`src/rtl/lbm_collide_sched_if.sv`:
```
// Control/memory-port bundle between the timestep controller, the memory
// arbiter and the D2Q9 collide sequencer.
interface lbm_collide_sched_if #(
  parameter int ADDR_W = 12
);
  logic              start;
  logic              abort;
  logic [15:0]       omega_in;
  logic              rd_gnt;
  logic              rd_req;
  logic [ADDR_W-1:0] rd_addr;
  logic              coll_valid;
  logic [15:0]       omega_out;
  logic              wr_en;
  logic [ADDR_W-1:0] wr_addr;
  logic              wr_boundary;
  logic              busy;
  logic              done;
  logic [ADDR_W:0]   cells_done;

  modport slave (
    input  start, abort, omega_in, rd_gnt,
    output rd_req, rd_addr, coll_valid, omega_out, wr_en, wr_addr,
           wr_boundary, busy, done, cells_done
  );

  modport master (
    output start, abort, omega_in, rd_gnt,
    input  rd_req, rd_addr, coll_valid, omega_out, wr_en, wr_addr,
           wr_boundary, busy, done, cells_done
  );
endinterface

```
`src/rtl/lbm_collide_sched.sv`:
```
// Sweeps every lattice cell once per timestep, issuing reads and tracking each
// cell's address/boundary tag through the fixed read + collider latency.
module lbm_collide_sched #(
  parameter int GRID_W   = 64,
  parameter int GRID_H   = 64,
  parameter int ADDR_W   = 12,
  parameter int RD_LAT   = 1,
  parameter int PIPE_LAT = 5
) (
  input  logic                 clk,
  input  logic                 rst,
  lbm_collide_sched_if.slave   bus
);

  localparam int N  = RD_LAT + PIPE_LAT;
  localparam int XW = (GRID_W > 1) ? $clog2(GRID_W) : 1;
  localparam int YW = (GRID_H > 1) ? $clog2(GRID_H) : 1;

  typedef enum logic [1:0] {IDLE, SWEEP, DRAIN, DONE} state_t;

  state_t                     state_q, state_d;
  logic [15:0]                omega_q, omega_d;
  logic [ADDR_W-1:0]          addr_q, addr_d;
  logic [XW-1:0]              x_q, x_d;
  logic [YW-1:0]              y_q, y_d;
  logic [ADDR_W:0]            cells_q, cells_d;
  logic [N-1:0]               pv_q, pv_d;
  logic [N-1:0][ADDR_W-1:0]   pa_q, pa_d;
  logic [N-1:0]               pb_q, pb_d;

  logic rd_req;
  logic issue;
  logic wr_en;
  logic bnd_now;
  logic last_cell;

  assign rd_req    = (state_q == SWEEP);
  assign issue     = rd_req & bus.rd_gnt;
  assign wr_en     = pv_q[N-1];
  assign bnd_now   = (x_q == '0) || (x_q == XW'(GRID_W - 1)) ||
                     (y_q == '0) || (y_q == YW'(GRID_H - 1));
  assign last_cell = (x_q == XW'(GRID_W - 1)) && (y_q == YW'(GRID_H - 1));

  always_ff @(posedge clk or posedge rst) begin
    if (rst) begin
      state_q <= IDLE;
      omega_q <= '0;
      addr_q  <= '0;
      x_q     <= '0;
      y_q     <= '0;
      cells_q <= '0;
      pv_q    <= '0;
      pa_q    <= '0;
      pb_q    <= '0;
    end else begin
      state_q <= state_d;
      omega_q <= omega_d;
      addr_q  <= addr_d;
      x_q     <= x_d;
      y_q     <= y_d;
      cells_q <= cells_d;
      pv_q    <= pv_d;
      pa_q    <= pa_d;
      pb_q    <= pb_d;
    end
  end

  always_comb begin
    state_d = state_q;
    omega_d = omega_q;
    addr_d  = addr_q;
    x_d     = x_q;
    y_d     = y_q;
    cells_d = wr_en ? cells_q + (ADDR_W+1)'(1) : cells_q;

    // The tag pipe never stalls: a bubble enters whenever no read is granted.
    pv_d[0] = issue;
    pa_d[0] = addr_q;
    pb_d[0] = bnd_now;
    for (int i = 1; i < N; i++) begin
      pv_d[i] = pv_q[i-1];
      pa_d[i] = pa_q[i-1];
      pb_d[i] = pb_q[i-1];
    end

    case (state_q)
      IDLE: begin
        if (bus.start) begin
          omega_d = bus.omega_in;
          addr_d  = '0;
          x_d     = '0;
          y_d     = '0;
          cells_d = '0;
          state_d = SWEEP;
        end
      end
      SWEEP: begin
        if (issue) begin
          if (last_cell) begin
            addr_d  = '0;
            x_d     = '0;
            y_d     = '0;
            state_d = DRAIN;
          end else begin
            addr_d = addr_q + ADDR_W'(1);
            if (x_q == XW'(GRID_W - 1)) begin
              x_d = '0;
              y_d = y_q + YW'(1);
            end else begin
              x_d = x_q + XW'(1);
            end
          end
        end
      end
      DRAIN: begin
        // The final write may leave the pipe on the same edge we move to DONE.
        if (pv_d == '0) begin
          state_d = DONE;
        end
      end
      DONE: begin
        state_d = IDLE;
      end
      default: begin
        state_d = IDLE;
      end
    endcase

    if (bus.abort && ((state_q == SWEEP) || (state_q == DRAIN))) begin
      state_d = IDLE;
      pv_d    = '0;
    end
  end

  assign bus.rd_req      = rd_req;
  assign bus.rd_addr     = addr_q;
  assign bus.coll_valid  = pv_q[RD_LAT-1];
  assign bus.omega_out   = omega_q;
  assign bus.wr_en       = wr_en;
  assign bus.wr_addr     = pa_q[N-1];
  assign bus.wr_boundary = pb_q[N-1];
  assign bus.busy        = (state_q != IDLE);
  assign bus.done        = (state_q == DONE);
  assign bus.cells_done  = cells_q;

endmodule

```
`src/flat_wrapper.sv`:
```
// flat-port wrapper written by rule: the top's interface ports become plain ports
module lbm_collide_sched_flat 
#(
  parameter int GRID_W   = 64,
  parameter int GRID_H   = 64,
  parameter int ADDR_W   = 12,
  parameter int RD_LAT   = 1,
  parameter int PIPE_LAT = 5
)
  (clk, rst, bus_start, bus_abort, bus_omega_in, bus_rd_gnt, bus_rd_req, bus_rd_addr, bus_coll_valid, bus_omega_out, bus_wr_en, bus_wr_addr, bus_wr_boundary, bus_busy, bus_done, bus_cells_done);
  lbm_collide_sched_if #(.ADDR_W(ADDR_W)) bus_i ();
  input  logic clk;
  input  logic rst;
  input wire logic [$bits(bus_i.start)-1:0] bus_start;
  input wire logic [$bits(bus_i.abort)-1:0] bus_abort;
  input wire logic [$bits(bus_i.omega_in)-1:0] bus_omega_in;
  input wire logic [$bits(bus_i.rd_gnt)-1:0] bus_rd_gnt;
  output wire logic [$bits(bus_i.rd_req)-1:0] bus_rd_req;
  output wire logic [$bits(bus_i.rd_addr)-1:0] bus_rd_addr;
  output wire logic [$bits(bus_i.coll_valid)-1:0] bus_coll_valid;
  output wire logic [$bits(bus_i.omega_out)-1:0] bus_omega_out;
  output wire logic [$bits(bus_i.wr_en)-1:0] bus_wr_en;
  output wire logic [$bits(bus_i.wr_addr)-1:0] bus_wr_addr;
  output wire logic [$bits(bus_i.wr_boundary)-1:0] bus_wr_boundary;
  output wire logic [$bits(bus_i.busy)-1:0] bus_busy;
  output wire logic [$bits(bus_i.done)-1:0] bus_done;
  output wire logic [$bits(bus_i.cells_done)-1:0] bus_cells_done;
  assign bus_i.start = bus_start;
  assign bus_i.abort = bus_abort;
  assign bus_i.omega_in = bus_omega_in;
  assign bus_i.rd_gnt = bus_rd_gnt;
  assign bus_rd_req = bus_i.rd_req;
  assign bus_rd_addr = bus_i.rd_addr;
  assign bus_coll_valid = bus_i.coll_valid;
  assign bus_omega_out = bus_i.omega_out;
  assign bus_wr_en = bus_i.wr_en;
  assign bus_wr_addr = bus_i.wr_addr;
  assign bus_wr_boundary = bus_i.wr_boundary;
  assign bus_busy = bus_i.busy;
  assign bus_done = bus_i.done;
  assign bus_cells_done = bus_i.cells_done;
  lbm_collide_sched #(.GRID_W(GRID_W), .GRID_H(GRID_H), .ADDR_W(ADDR_W), .RD_LAT(RD_LAT), .PIPE_LAT(PIPE_LAT)) u_core (.clk(clk), .rst(rst), .bus(bus_i));
endmodule
```
`config.mk`:
```
export PLATFORM = asap7
export DESIGN_NAME = lbm_collide_sched_flat
export DESIGN_NICKNAME = d
export VERILOG_FILES = /design/src/rtl/lbm_collide_sched_if.sv /design/src/rtl/lbm_collide_sched.sv /design/src/flat_wrapper.sv
export SDC_FILE = /design/constraint.sdc
export NUM_CORES = 1
export LEC_CHECK = 0
export ABC_AREA = 1
export ABC_CLOCK_PERIOD_IN_PS = 455
export BUFFER_PORTS_ARGS = -buffer_cell BUFx2_ASAP7_75t_R
export CORE_MARGIN = 1.2
export CORE_UTILIZATION = 50
export CORNER = TC
export DETAILED_ROUTE_END_ITERATION = 7
export PLACE_DENSITY = 0.75
export SYNTH_ARGS = -nofsm -noshare
export SYNTH_HDL_FRONTEND = slang
export SYNTH_SLANG_ARGS = --single-unit
```
`constraint.sdc`:
```
# times in ps, capacitances in fF
create_clock -name clk -period 455 [get_ports clk]
set_clock_uncertainty 5 [all_clocks]
set_input_delay 91 -clock clk [delete_from_list [all_inputs] [get_ports clk]]
set_output_delay 91 -clock clk [all_outputs]
set_load 1 [all_outputs]
```
==> results of run 1 <==
-- final timing paths --
path	cells after the start	to	startpoint	slack, ps
max	3	bus_busy	u_core.state_q[1]	75
max in group asynchronous	3	u_core.pa_d[70]	rst	277
min in group asynchronous	2	u_core.bus.wr_addr[0]	rst	36
max reg2reg	6	u_core.bus.rd_addr[8]	u_core.state_q[1]	84
min reg2reg	1	u_core.pa_d[35]	u_core.pa_d[23]	37
min	2	u_core.pv_q[0]	bus_abort	23
-- state kept, by name (all words and copies together), names as in the netlist --
name and flops:
u_core.pv_q 6, u_core.bus.rd_addr 12, u_core.state_q 2, u_core.x_q 6, u_core.bus.cells_done 13, u_core.bus.wr_addr 12, u_core.pb_q 6, u_core.y_q 6
u_core.pa_d 60, u_core.bus.omega_out 16
-- routing by layer --
| metal | global-route usage (%) | vias up | share of wire (%) | wire length [µm] |
|---|---|---|---|---|
| M7 | 0 | - | 0 | 0 |
| M6 | 0 | 0 | 0 | 0 |
| M5 | 2.71 | 0 | 5.2 | 63 |
| M4 | 2.84 | 73 | 9.8 | 119 |
| M3 | 14.7 | 260 | 53 | 644 |
| M2 | 13.7 | 2630 | 32 | 390 |
| M1 | - | 1805 | - | - |
-- Yosys cell counts (all sizes together) (2+ instances only) --
master       n
NAND3        9
INV        149
NAND2       27
OAI21       10
DFFASRHQN  139
OR3          4
NOR2        43
OA21         8
AO21        30
AND5         2
XOR2         8
BUF         21
AO32         2
AOI21       15
NOR3         3
AND2         9
AND3        32
-- power by group through the flow --
stage	logic [W]	registers (W)	clock network (W)
after CTS	0.000273	0.000383	0.000328
final	0.000271	0.000382	0.000324
after global routing	0.000289	0.000386	0.000342
after floorplan	0.000232	0.000379	0
after global placement	0.000267	0.000387	0
after detailed placement	0.000272	0.000389	0
-- area by class of cell --
type | count | area, µm² | area share, %
clock buffer | 21 | 3.89 | 3.89
inverter | 149 | 6.69 | 6.69
multi-input combinational | 205 | 21.0 | 21.0
tie | 139 | 6.08 | 6.08
timing repair buffer | 83 | 6.11 | 6.11
sequential | 139 | 52.7 | 52.7
clock inverter | 9 | 0.802 | 0.802
tap | 92 | 2.68 | 2.68
-- cells by family after synthesis --
| group | Yosys count | synth area share, % |
|---|---|---|
| buffers and inverters | 170 | 10.3 |
| flip-flops | 139 | 64.1 |
| AND/OR/NAND/NOR | 131 | 15.7 |
| AO/OA/AOI/OAI | 66 | 8.22 |
| XOR/XNOR | 8 | 1.61 |
| other | 1 | 0.0532 |
-- cell usage in the layout (no fill, tap or decap) --
cell | synthesis | routed
INVx1 | 146 | 145
DFFASRHQNx1 | 139 | 139
TIEHIx1 | 1 | 139
BUFx2 | 18 | 81
NOR2x1 | 41 | 41
AND3x1 | 32 | 32
AO21x1 | 30 | 30
NAND2x1 | 21 | 21
BUFx10 | 0 | 17
AOI21x1 | 15 | 15
OAI21x1 | 10 | 10
NAND3x1 | 9 | 9
AND2x2 | 8 | 8
OA21x2 | 8 | 8
NAND2x2 | 6 | 6
INVx4 | 1 | 5
XOR2x2 | 5 | 5
OR3x1 | 4 | 4
BUFx3 | 0 | 4
NOR3x1 | 3 | 3
XOR2x1 | 3 | 3
INVx3 | 0 | 3
INVx6 | 1 | 2
NOR2x2 | 2 | 2
AO32x1 | 2 | 2
AND5x1 | 2 | 2
INVx5 | 0 | 2
INVx2 | 1 | 1
AND4x1 | 1 | 1
OR4x1 | 1 | 1
AOI211x1 | 1 | 1
AND2x4 | 1 | 1
BUFx4 | 0 | 1
BUFx8 | 0 | 1
-- through the flow --
stage                     total power (W)  hold WS [ps]  util, %
after CTS                        0.000985          20.2     63.2
after global routing              0.00102          16.7     63.2
final                            0.000978          22.6     63.2
after floorplan                  0.000611          41.6        -
after detailed placement         0.000661          41.9     60.2
after global placement           0.000654          41.6     60.2
==> impl_results.md, run 1 <==
- Top Ports: 80
- Max_cap viols: 0
- Antenna Nets Post-Route: 0
- CP Class: reg -> out
- Sequential share of power: 39.1%
- Largest area contributor in the netlist: DFFASRHQNx1
- Seq/Total Area, Yosys: 64.1%
- Critical Path Slowest Stage Cell: DFFASRHQNx1
- Detailed Place HPWL: 908 µm
- Mapped Cells: 515
- Hold-fix buffers, CTS: 0
- Syn avg cell area: 0.160 µm²
- Setup-failing EPs final: 0
- Gr usage total: 6.91%
- Post-synthesis async set-or-reset flop share: 100%
- Dpl cell area: 95.3 µm²
- Clock transition at the registers of the reported paths: 15 ps
- Comb pwr share: 27.7%
- Synth Warn #: 1
- Drt pass-1 iters: 4
- CTS root buffer: BUFx4
- Resized cells post-CTS: 0
- Gr ovfl total: 0
- CTS tree: done
- WP data arrival: 284 ps
- # rows: 46
- Peak VDD IR: 0.00316 V
- PD cells: 9780 mW/mm²
- Chip height: 15.2 µm
- Leakage: 61.7 nW
- Mapped Area: 82.3 µm²
- Final Max Tran Viols: 0
- Final WL: 1220 µm
- Post-DR wirelength/cell: 1.45 µm
- Setup repair bufs after CTS: 0
- Share of the synthesized area in the top cell type: 64.1%
- Worst Tran Pin Value: 189 ps
- Internal power component: 0.000638 W
- Critical-path maximum fanout: 19
- Design area: 100 µm²
- Clock network fraction of total power: 33.2%
- Vias in the first global route: 4564
- Largest net degree at the start of global routing: 78
- Tcrit/Tclk final: 83.6%
- Num CTS Buffers: 17
- Sw Pwr: 0.000340 W
- Synth unique cells: 31
- Drt initial violations: 135
- Unrepaired setup endpoints after global routing: false
- Syn-to-layout area delta: 21.6%
- Bufs on Longest Clock Path: 2
- H-tree depth: 4
- Fin Setup TNS: 0 ps
- Req. time, crit path: 359 ps
- Critical path endpoint category: primary output
- First-pass GRT wire length: 2060 µm
- Full die area: 232 µm²
- Effective utilization at floorplan: 52.0%
- Crit path cell chain: AND2x2 -> INVx1 -> BUFx2
- Fillers: 793
- Clock latency at the later pin of the worst-skew pair: 83 ps
- Crit path time final: 380 ps
- Crit path largest cell delay: 96 ps
- Type of the tightest min-delay check: in -> reg
- Fmax: 2630 MHz
- Die Wd: 15.2 µm
- Vias post-DR: 4768
- Post-Layout Cell Count: 837
- Switching portion of total power: 34.7%
- # placed instances: 807
- Fin. Hold Viols: 0
- Core ar.: 158 µm²
- Inserted Diodes: 0
- Post-synth top flop: DFFASRHQNx1
- CP Buf/Inv Count: 2
- Yosys reg bits: 139
- Pre-CTS setup slack: 84.4 ps
- Status: completed
- NumNets Final: 755
- Drc violations: 0
- Cell family with most CP delay: flip-flops
- Final WS setup: 74.6 ps
- Gp weighted congestion: 0.554
- Number of I/O port buffers: 79
- Clock net sink count: 139
- Synth top area cells: DFFASRHQNx1, INVx1, NOR2x1
- Slew Limit Headroom: 40.8%
- Worst setup SP type: flop
- Via-to-Cell Ratio: 5.70
- Share of post-route cells with drive strength above 1: 19.7%
(Power assumes the default switching activity.)
==> inputs of run 2 (changes only) <==
- ABC_AREA: 1 -> 0
- ABC_CLOCK_PERIOD_IN_PS: 455 -> 370
- PLACE_DENSITY: 0.75 -> 0.72
- clock period: 455 -> 370 ps (I/O delays scaled with it)
==> impl_results.md, run 2 <==
- Status: completed (unchanged)
- Peak VDD IR: 0.00348 V (was 0.00316 V)
- NumNets Final: 711 (was 755)
- Die Wd: 14.9 µm (was 15.2 µm)
- Gr ovfl total: 0 (unchanged)
- Drt pass-1 iters: 4 (unchanged)
- WP data arrival: 263 ps (was 284 ps)
- Clock latency at the later pin of the worst-skew pair: 84 ps (was 83 ps)
- Top Ports: 80 (unchanged)
- Cell family with most CP delay: flip-flops (unchanged)
- Effective utilization at floorplan: 51.6% (was 52.0%)
- Clock transition at the registers of the reported paths: 15 ps (about the same)
- Fillers: 789 (was 793)
- Number of I/O port buffers: 79 (unchanged)
- FF-to-FF path depth: 5 (was 6)
- Critical path endpoint category: primary output (unchanged)
- Req. time, crit path: 291 ps (was 359 ps)
- Via-to-Cell Ratio: 5.71 (was 5.70)
- Detailed Place HPWL: 811 µm (was 908 µm)
- Bufs on Longest Clock Path: 2 (unchanged)
- # rows: 45 (was 46)
- Pre-CTS setup slack: 66.1 ps (was 84.4 ps)
- CP Buf/Inv Count: 2 (unchanged)
- CTS root buffer: BUFx4 (unchanged)
- Mapped Cells: 473 (was 515)
- Vias in the first global route: 4297 (was 4564)
- Seq/Total Area, Yosys: 67.6% (was 64.1%)
- Crit path time final: 342 ps
- Hold path depth: 2 (unchanged)
- Post-synthesis async set-or-reset flop share: 100% (unchanged)
- Synth unique cells: 26 (was 31)
- Vias post-DR: 4508 (was 4768)
- Syn-to-layout area delta: 23.5% (was 21.6%)
- Setup-failing EPs final: 0 (unchanged)
- Final WS setup: 28.0 ps (was 74.6 ps)
- Hold Crit Start: bus_omega_in[2] (was bus_abort)
- Critical Path Slowest Stage Cell: DFFASRHQNx1 (unchanged)
- H-tree depth: 4 (unchanged)
- Fin. Hold Viols: 0 (unchanged)
- Full die area: 221 µm² (was 232 µm²)
- Share of the synthesized area in the top cell type: 67.6% (was 64.1%)
- Count leader, synth: DFFASRHQNx1 (was INVx1)
- Tcrit/Tclk final: 92.4%
- Synth top area cells: DFFASRHQNx1, INVx1, NAND2x1 (was DFFASRHQNx1, INVx1, NOR2x1)
- Worst Tran Pin Value: 107 ps (was 189 ps)
- Gr usage total: 6.70% (was 6.91%)
- Worst hold slack: 7.90 ps (was 22.6 ps)
- Gp weighted congestion: 0.536 (was 0.554)
- Largest area contributor in the netlist: DFFASRHQNx1 (unchanged)
- Yosys reg bits: 139 (unchanged)
- Chip height: 14.9 µm (was 15.2 µm)
- Max_cap viols: 0 (unchanged)
- Resized cells post-CTS: 0 (unchanged)
- Final WL: 1140 µm (was 1220 µm)
- Max FFs per register: 60 (unchanged)
- Fin Setup TNS: 0 ps (unchanged)
- Synth Warn #: 1 (unchanged)
- Post-synth top flop: DFFASRHQNx1 (unchanged)
- Post-DR wirelength/cell: 1.44 µm (was 1.45 µm)
- Worst Hold Endpoint: u_core.bus.omega_out[2] (was u_core.pv_q[0])
- Antenna Nets Post-Route: 0 (unchanged)
- Crit path largest cell delay: 86 ps (was 96 ps)
- CP Class: reg -> out (unchanged)
- Worst setup SP type: flop (unchanged)
- Drc violations: 0 (unchanged)
- Critical-path maximum fanout: 8 (was 19)
- Reg2Reg Setup Slack: 60 ps (was 84 ps)
- Fmax: 2920 MHz
- Inserted Diodes: 0 (unchanged)
- Drt initial violations: 79 (was 135)
- Crit path cell chain: INVx1 -> AND2x2 -> BUFx2 (was AND2x2 -> INVx1 -> BUFx2)
- Worst reg2reg endpoint: u_core.bus.rd_addr[11] (was u_core.bus.rd_addr[8])
- Core ar.: 151 µm² (was 158 µm²)
- Setup repair bufs after CTS: 0 (unchanged)
- Final Util: 63.7% (was 63.2%)
- Syn avg cell area: 0.165 µm² (was 0.160 µm²)
- Largest net degree at the start of global routing: 74 (was 78)
- Slew Limit Headroom: 66.5% (was 40.8%)
- PD cells: 10100 mW/mm² (was 9780 mW/mm²)
- Leakage: 60.9 nW (was 61.7 nW)
- Unrepaired setup endpoints after global routing: false (unchanged)
- Synth top cells by count: DFFASRHQNx1, INVx1, NAND2x1, BUFx2 (was INVx1, DFFASRHQNx1, NOR2x1, AND3x1, AO21x1)
- Worst flop-to-flop path startpoint: u_core.bus.rd_addr[3] (was u_core.state_q[1])
- Commonest non-fill, non-tap cells in the layout: DFFASRHQNx1, TIEHIx1, INVx1, BUFx2, NAND2x1 (was INVx1, DFFASRHQNx1, TIEHIx1, BUFx2, NOR2x1)
- First-pass GRT wire length: 1940 µm (was 2060 µm)
- Type of the tightest min-delay check: in -> reg (unchanged)
- CTS tree: done (unchanged)
- Share of post-route cells with drive strength above 1: 24.3% (was 19.7%)
- Num CTS Buffers: 17 (unchanged)
- Mapped Area: 77.9 µm² (was 82.3 µm²)
- Final Max Tran Viols: 0 (unchanged)
- Clock net sink count: 139 (unchanged)
==> run 2: kinds of logic after synthesis <==
group	share of synthesized area [%]
AOI/OAI and AO/OA	7.00
xor gates and xnor gates	2.08
buffers and inverters	9.62
DFF	67.6
other	0.0561
and+or+nand+nor	13.6
==> run 2: stage by stage <==
stage / cells / cell area [µm²] / power [W]
floorplan: 611 / 84.0 / 0.000521
CTS: 789 / 96.1 / 0.000982
global route: 790 / 96.2 / 0.00101
detailed placement: 760 / 91.1 / 0.000558
global placement: 760 / 91.1 / 0.000554
finish: 790 / 96.2 / 0.000976
==> run 2: final cells by class <==
class / count / area [µm²] / area share (%)
Clock buffer: 22 / 4.36 / 4.53
Clock inverter: 7 / 0.671 / 0.697
Inverter: 132 / 5.83 / 6.06
Multi-Input combinational cell: 178 / 17.7 / 18.4
Sequential cell: 139 / 52.7 / 54.8
Tap cell: 90 / 2.62 / 2.73
Tie cell: 139 / 6.08 / 6.32
Timing Repair Buffer: 83 / 6.27 / 6.52
==> run 2: worst max path at each step <==
stage | from | to | slack [ps] | cells past startpoint
global route | u_core.state_q[0] | bus_rd_req | 15 | 3
finish | u_core.state_q[0] | bus_rd_req | 28 | 3
CTS | u_core.state_q[0] | bus_rd_req | 27 | 3
detailed placement | u_core.bus.rd_addr[3] | u_core.bus.rd_addr[11] | 66 | 5
global placement | u_core.bus.rd_addr[4] | u_core.bus.rd_addr[11] | 71 | 5
floorplan | u_core.x_q[0] | u_core.y_q[5] | 67 | 7
==> run 2: what timing repair did <==
item,in CTS,in global routing
endpoints found under the setup margin,0,0
hold endpoints to repair,0,5
hold buffers,0,1
==> run 2: where the power goes <==
part	internal, W	switching [W]
Sequential	0.000373	0.0000305
Combinational	0.0000685	0.0000777
Clock	0.000253	0.000173
==> run 2: metal layers <==
metal,global-route usage (%),vias up,wire length (µm)
M4,2.53,71,87
M6,0,0,0
M1,-,1707,-
M5,3.51,0,66
M3,13.5,232,589
M7,0,-,0
M2,13.4,2498,395
==> inputs of run 3 (changes only) <==
- CORE_UTILIZATION: 50 -> 23
- PLACE_DENSITY: 0.72 -> default
==> impl_results.md, run 3 (synthesis results as in run 2) <==
- Clock net sink count: 139 (unchanged)
- Final WL: 1220 µm (was 1140 µm)
- Critical-path maximum fanout: 8 (unchanged)
- WP data arrival: 262 ps (was 263 ps)
- Core ar.: 332 µm² (was 151 µm²)
- Clock transition at the registers of the reported paths: 17 ps (was 15 ps)
- CTS root buffer: BUFx4 (unchanged)
- First-pass GRT wire length: 2000 µm (was 1940 µm)
- Full die area: 433 µm² (was 221 µm²)
- Crit path time final: 341 ps (was 342 ps)
- CTS tree: done (unchanged)
- Hold path depth: 2 (unchanged)
- Via-to-Cell Ratio: 5.24 (was 5.71)
- Commonest non-fill, non-tap cells in the layout: DFFASRHQNx1, TIEHIx1, INVx1, BUFx2, NAND2x1 (unchanged)
- Top Ports: 80 (unchanged)
- Setup repair bufs after CTS: 0 (unchanged)
- Hold-fix buffers, CTS: 0 (unchanged)
- Max_cap viols: 0 (unchanged)
- Drt pass-1 iters: 3 (was 4)
- Chip height: 20.8 µm (was 14.9 µm)
- Crit path largest cell delay: 86 ps (about the same)
- Fin Setup TNS: 0 ps (unchanged)
- Hold Crit Start: bus_omega_in[9] (was bus_omega_in[2])
- Fmax: 2930 MHz (was 2920 MHz)
- Slew Limit Headroom: 52.2% (was 66.5%)
- Drc violations: 0 (unchanged)
- CP Class: reg -> out (unchanged)
- Worst Tran Pin Value: 153 ps (was 107 ps)
- Type of the tightest min-delay check: in -> reg (unchanged)
- PD cells: 9960 mW/mm² (was 10100 mW/mm²)
- Max FFs per register: 60 (unchanged)
- Worst reg2reg endpoint: u_core.bus.rd_addr[11] (unchanged)
- Final Max Tran Viols: 0 (unchanged)
- Setup-failing EPs final: 0 (unchanged)
- # placed instances: 806 (was 760)
- Design area: 98.7 µm² (was 96.2 µm²)
- Unrepaired setup endpoints after global routing: false (unchanged)
- Critical path endpoint category: primary output (unchanged)
- Status: completed (unchanged)
- Cell family with most CP delay: flip-flops (unchanged)
- Reg2Reg Setup Slack: 60 ps (about the same)
- H-tree depth: 4 (unchanged)
- Resized cells post-CTS: 0 (unchanged)
- Gr ovfl total: 0 (unchanged)
- Req. time, crit path: 291 ps (about the same)
- Pwr Total: 0.000983 W (was 0.000976 W)
- NumNets Final: 712 (was 711)
- Worst hold slack: 6.90 ps (was 7.90 ps)
- Worst flop-to-flop path startpoint: u_core.bus.rd_addr[4] (was u_core.bus.rd_addr[3])
- Dpl cell area: 92.7 µm² (was 91.1 µm²)
- Vias post-DR: 4394 (was 4508)
- Effective utilization at floorplan: 23.5% (was 51.6%)
- Gr usage total: 3.64% (was 6.70%)
- FF-to-FF path depth: 5 (unchanged)
- Inserted Diodes: 0 (unchanged)
- CP Buf/Inv Count: 2 (unchanged)
- Drt initial violations: 162 (was 79)
- Bufs on Longest Clock Path: 2 (unchanged)
- # rows: 67 (was 45)
- Worst setup SP type: flop (unchanged)
- Die Wd: 20.8 µm (was 14.9 µm)
- Peak VDD IR: 0.00240 V (was 0.00348 V)
- Post-DR wirelength/cell: 1.45 µm (was 1.44 µm)
- Num CTS Buffers: 17 (unchanged)
- Largest net degree at the start of global routing: 58 (was 74)
- Antenna Nets Post-Route: 0 (unchanged)
- Post-Layout Cell Count: 838 (was 790)
- Vias in the first global route: 4043 (was 4297)
- Detailed Place HPWL: 854 µm (was 811 µm)
- Gp weighted congestion: 0.529 (was 0.536)
- Fin. Hold Viols: 0 (unchanged)
- Tcrit/Tclk final: 92.2% (was 92.4%)
- Critical Path Slowest Stage Cell: DFFASRHQNx1 (unchanged)
- Crit path cell chain: INVx1 -> AND2x2 -> BUFx2 (unchanged)
- Leakage: 61.3 nW (was 60.9 nW)
- Worst Hold Endpoint: u_core.bus.omega_out[9] (was u_core.bus.omega_out[2])
- Number of I/O port buffers: 79 (unchanged)
- Share of post-route cells with drive strength above 1: 24.7% (was 24.3%)
- Syn-to-layout area delta: 26.7% (was 23.5%)
- Clock latency at the later pin of the worst-skew pair: 85 ps (was 84 ps)
## run 3: changes by cell type in the layout (fill, tap and decap cells not counted), sizes merged
cell     before  now
CKINVDC       0    4
BUF         105  102
INV         139  142
## run 3: stage by stage
stage	setup WS (ps)	utilization, %
floorplan	67.5	-
global placement	69.4	27.9
detailed placement	65.9	27.9
CTS	23.2	29.7
global route	13.8	29.7
finish	28.8	29.7
## run 3: worst max path at each step
stage                     slack, ps                         to               from  cells after the start
final                            29                 bus_rd_req  u_core.state_q[0]                      3
after global routing             14                 bus_rd_req  u_core.state_q[0]                      3
after CTS                        23                 bus_rd_req  u_core.state_q[0]                      3
after detailed placement         66  u_core.bus.cells_done[12]     u_core.pv_q[5]                      5
after global placement           69  u_core.bus.cells_done[12]     u_core.pv_q[5]                      5
after floorplan                  67              u_core.y_q[5]      u_core.x_q[0]                      7
## run 3: cell type report
cell class,count,area (µm²)
sequential,139,52.7
timing repair buffer,84,6.55
inverter,132,5.83
tap,134,3.91
multi-input combinational,178,17.7
clock inverter,14,2.39
fill,1509,233
clock buffer,18,3.57
tie,139,6.08
## run 3: routing by layer
| metal | vias up | routed length, µm | global-route usage (%) |
|---|---|---|---|
| M4 | 65 | 82 | 1.64 |
| M6 | 0 | 0 | 0 |
| M1 | 1711 | - | - |
| M5 | 0 | 62 | 1.81 |
| M3 | 166 | 587 | 6.80 |
| M2 | 2452 | 486 | 7.73 |
| M7 | - | 0 | 0 |
## run 3: power by group
group | switching [W] | total (W) | internal [W]
sequential | 0.0000296 | 0.000402 | 0.000372
clock | 0.000208 | 0.000433 | 0.000225
combinational | 0.0000784 | 0.000148 | 0.0000696
total | 0.000316 | 0.000983 | 0.000667
## run 3: worst reg2reg max path, stage by stage (launching register included)
cell and delay [ps]:
DFFASRHQNx1 70, OR5x1 64, OR2x2 32, OR5x1 60, OR5x1 51, AND3x2 20
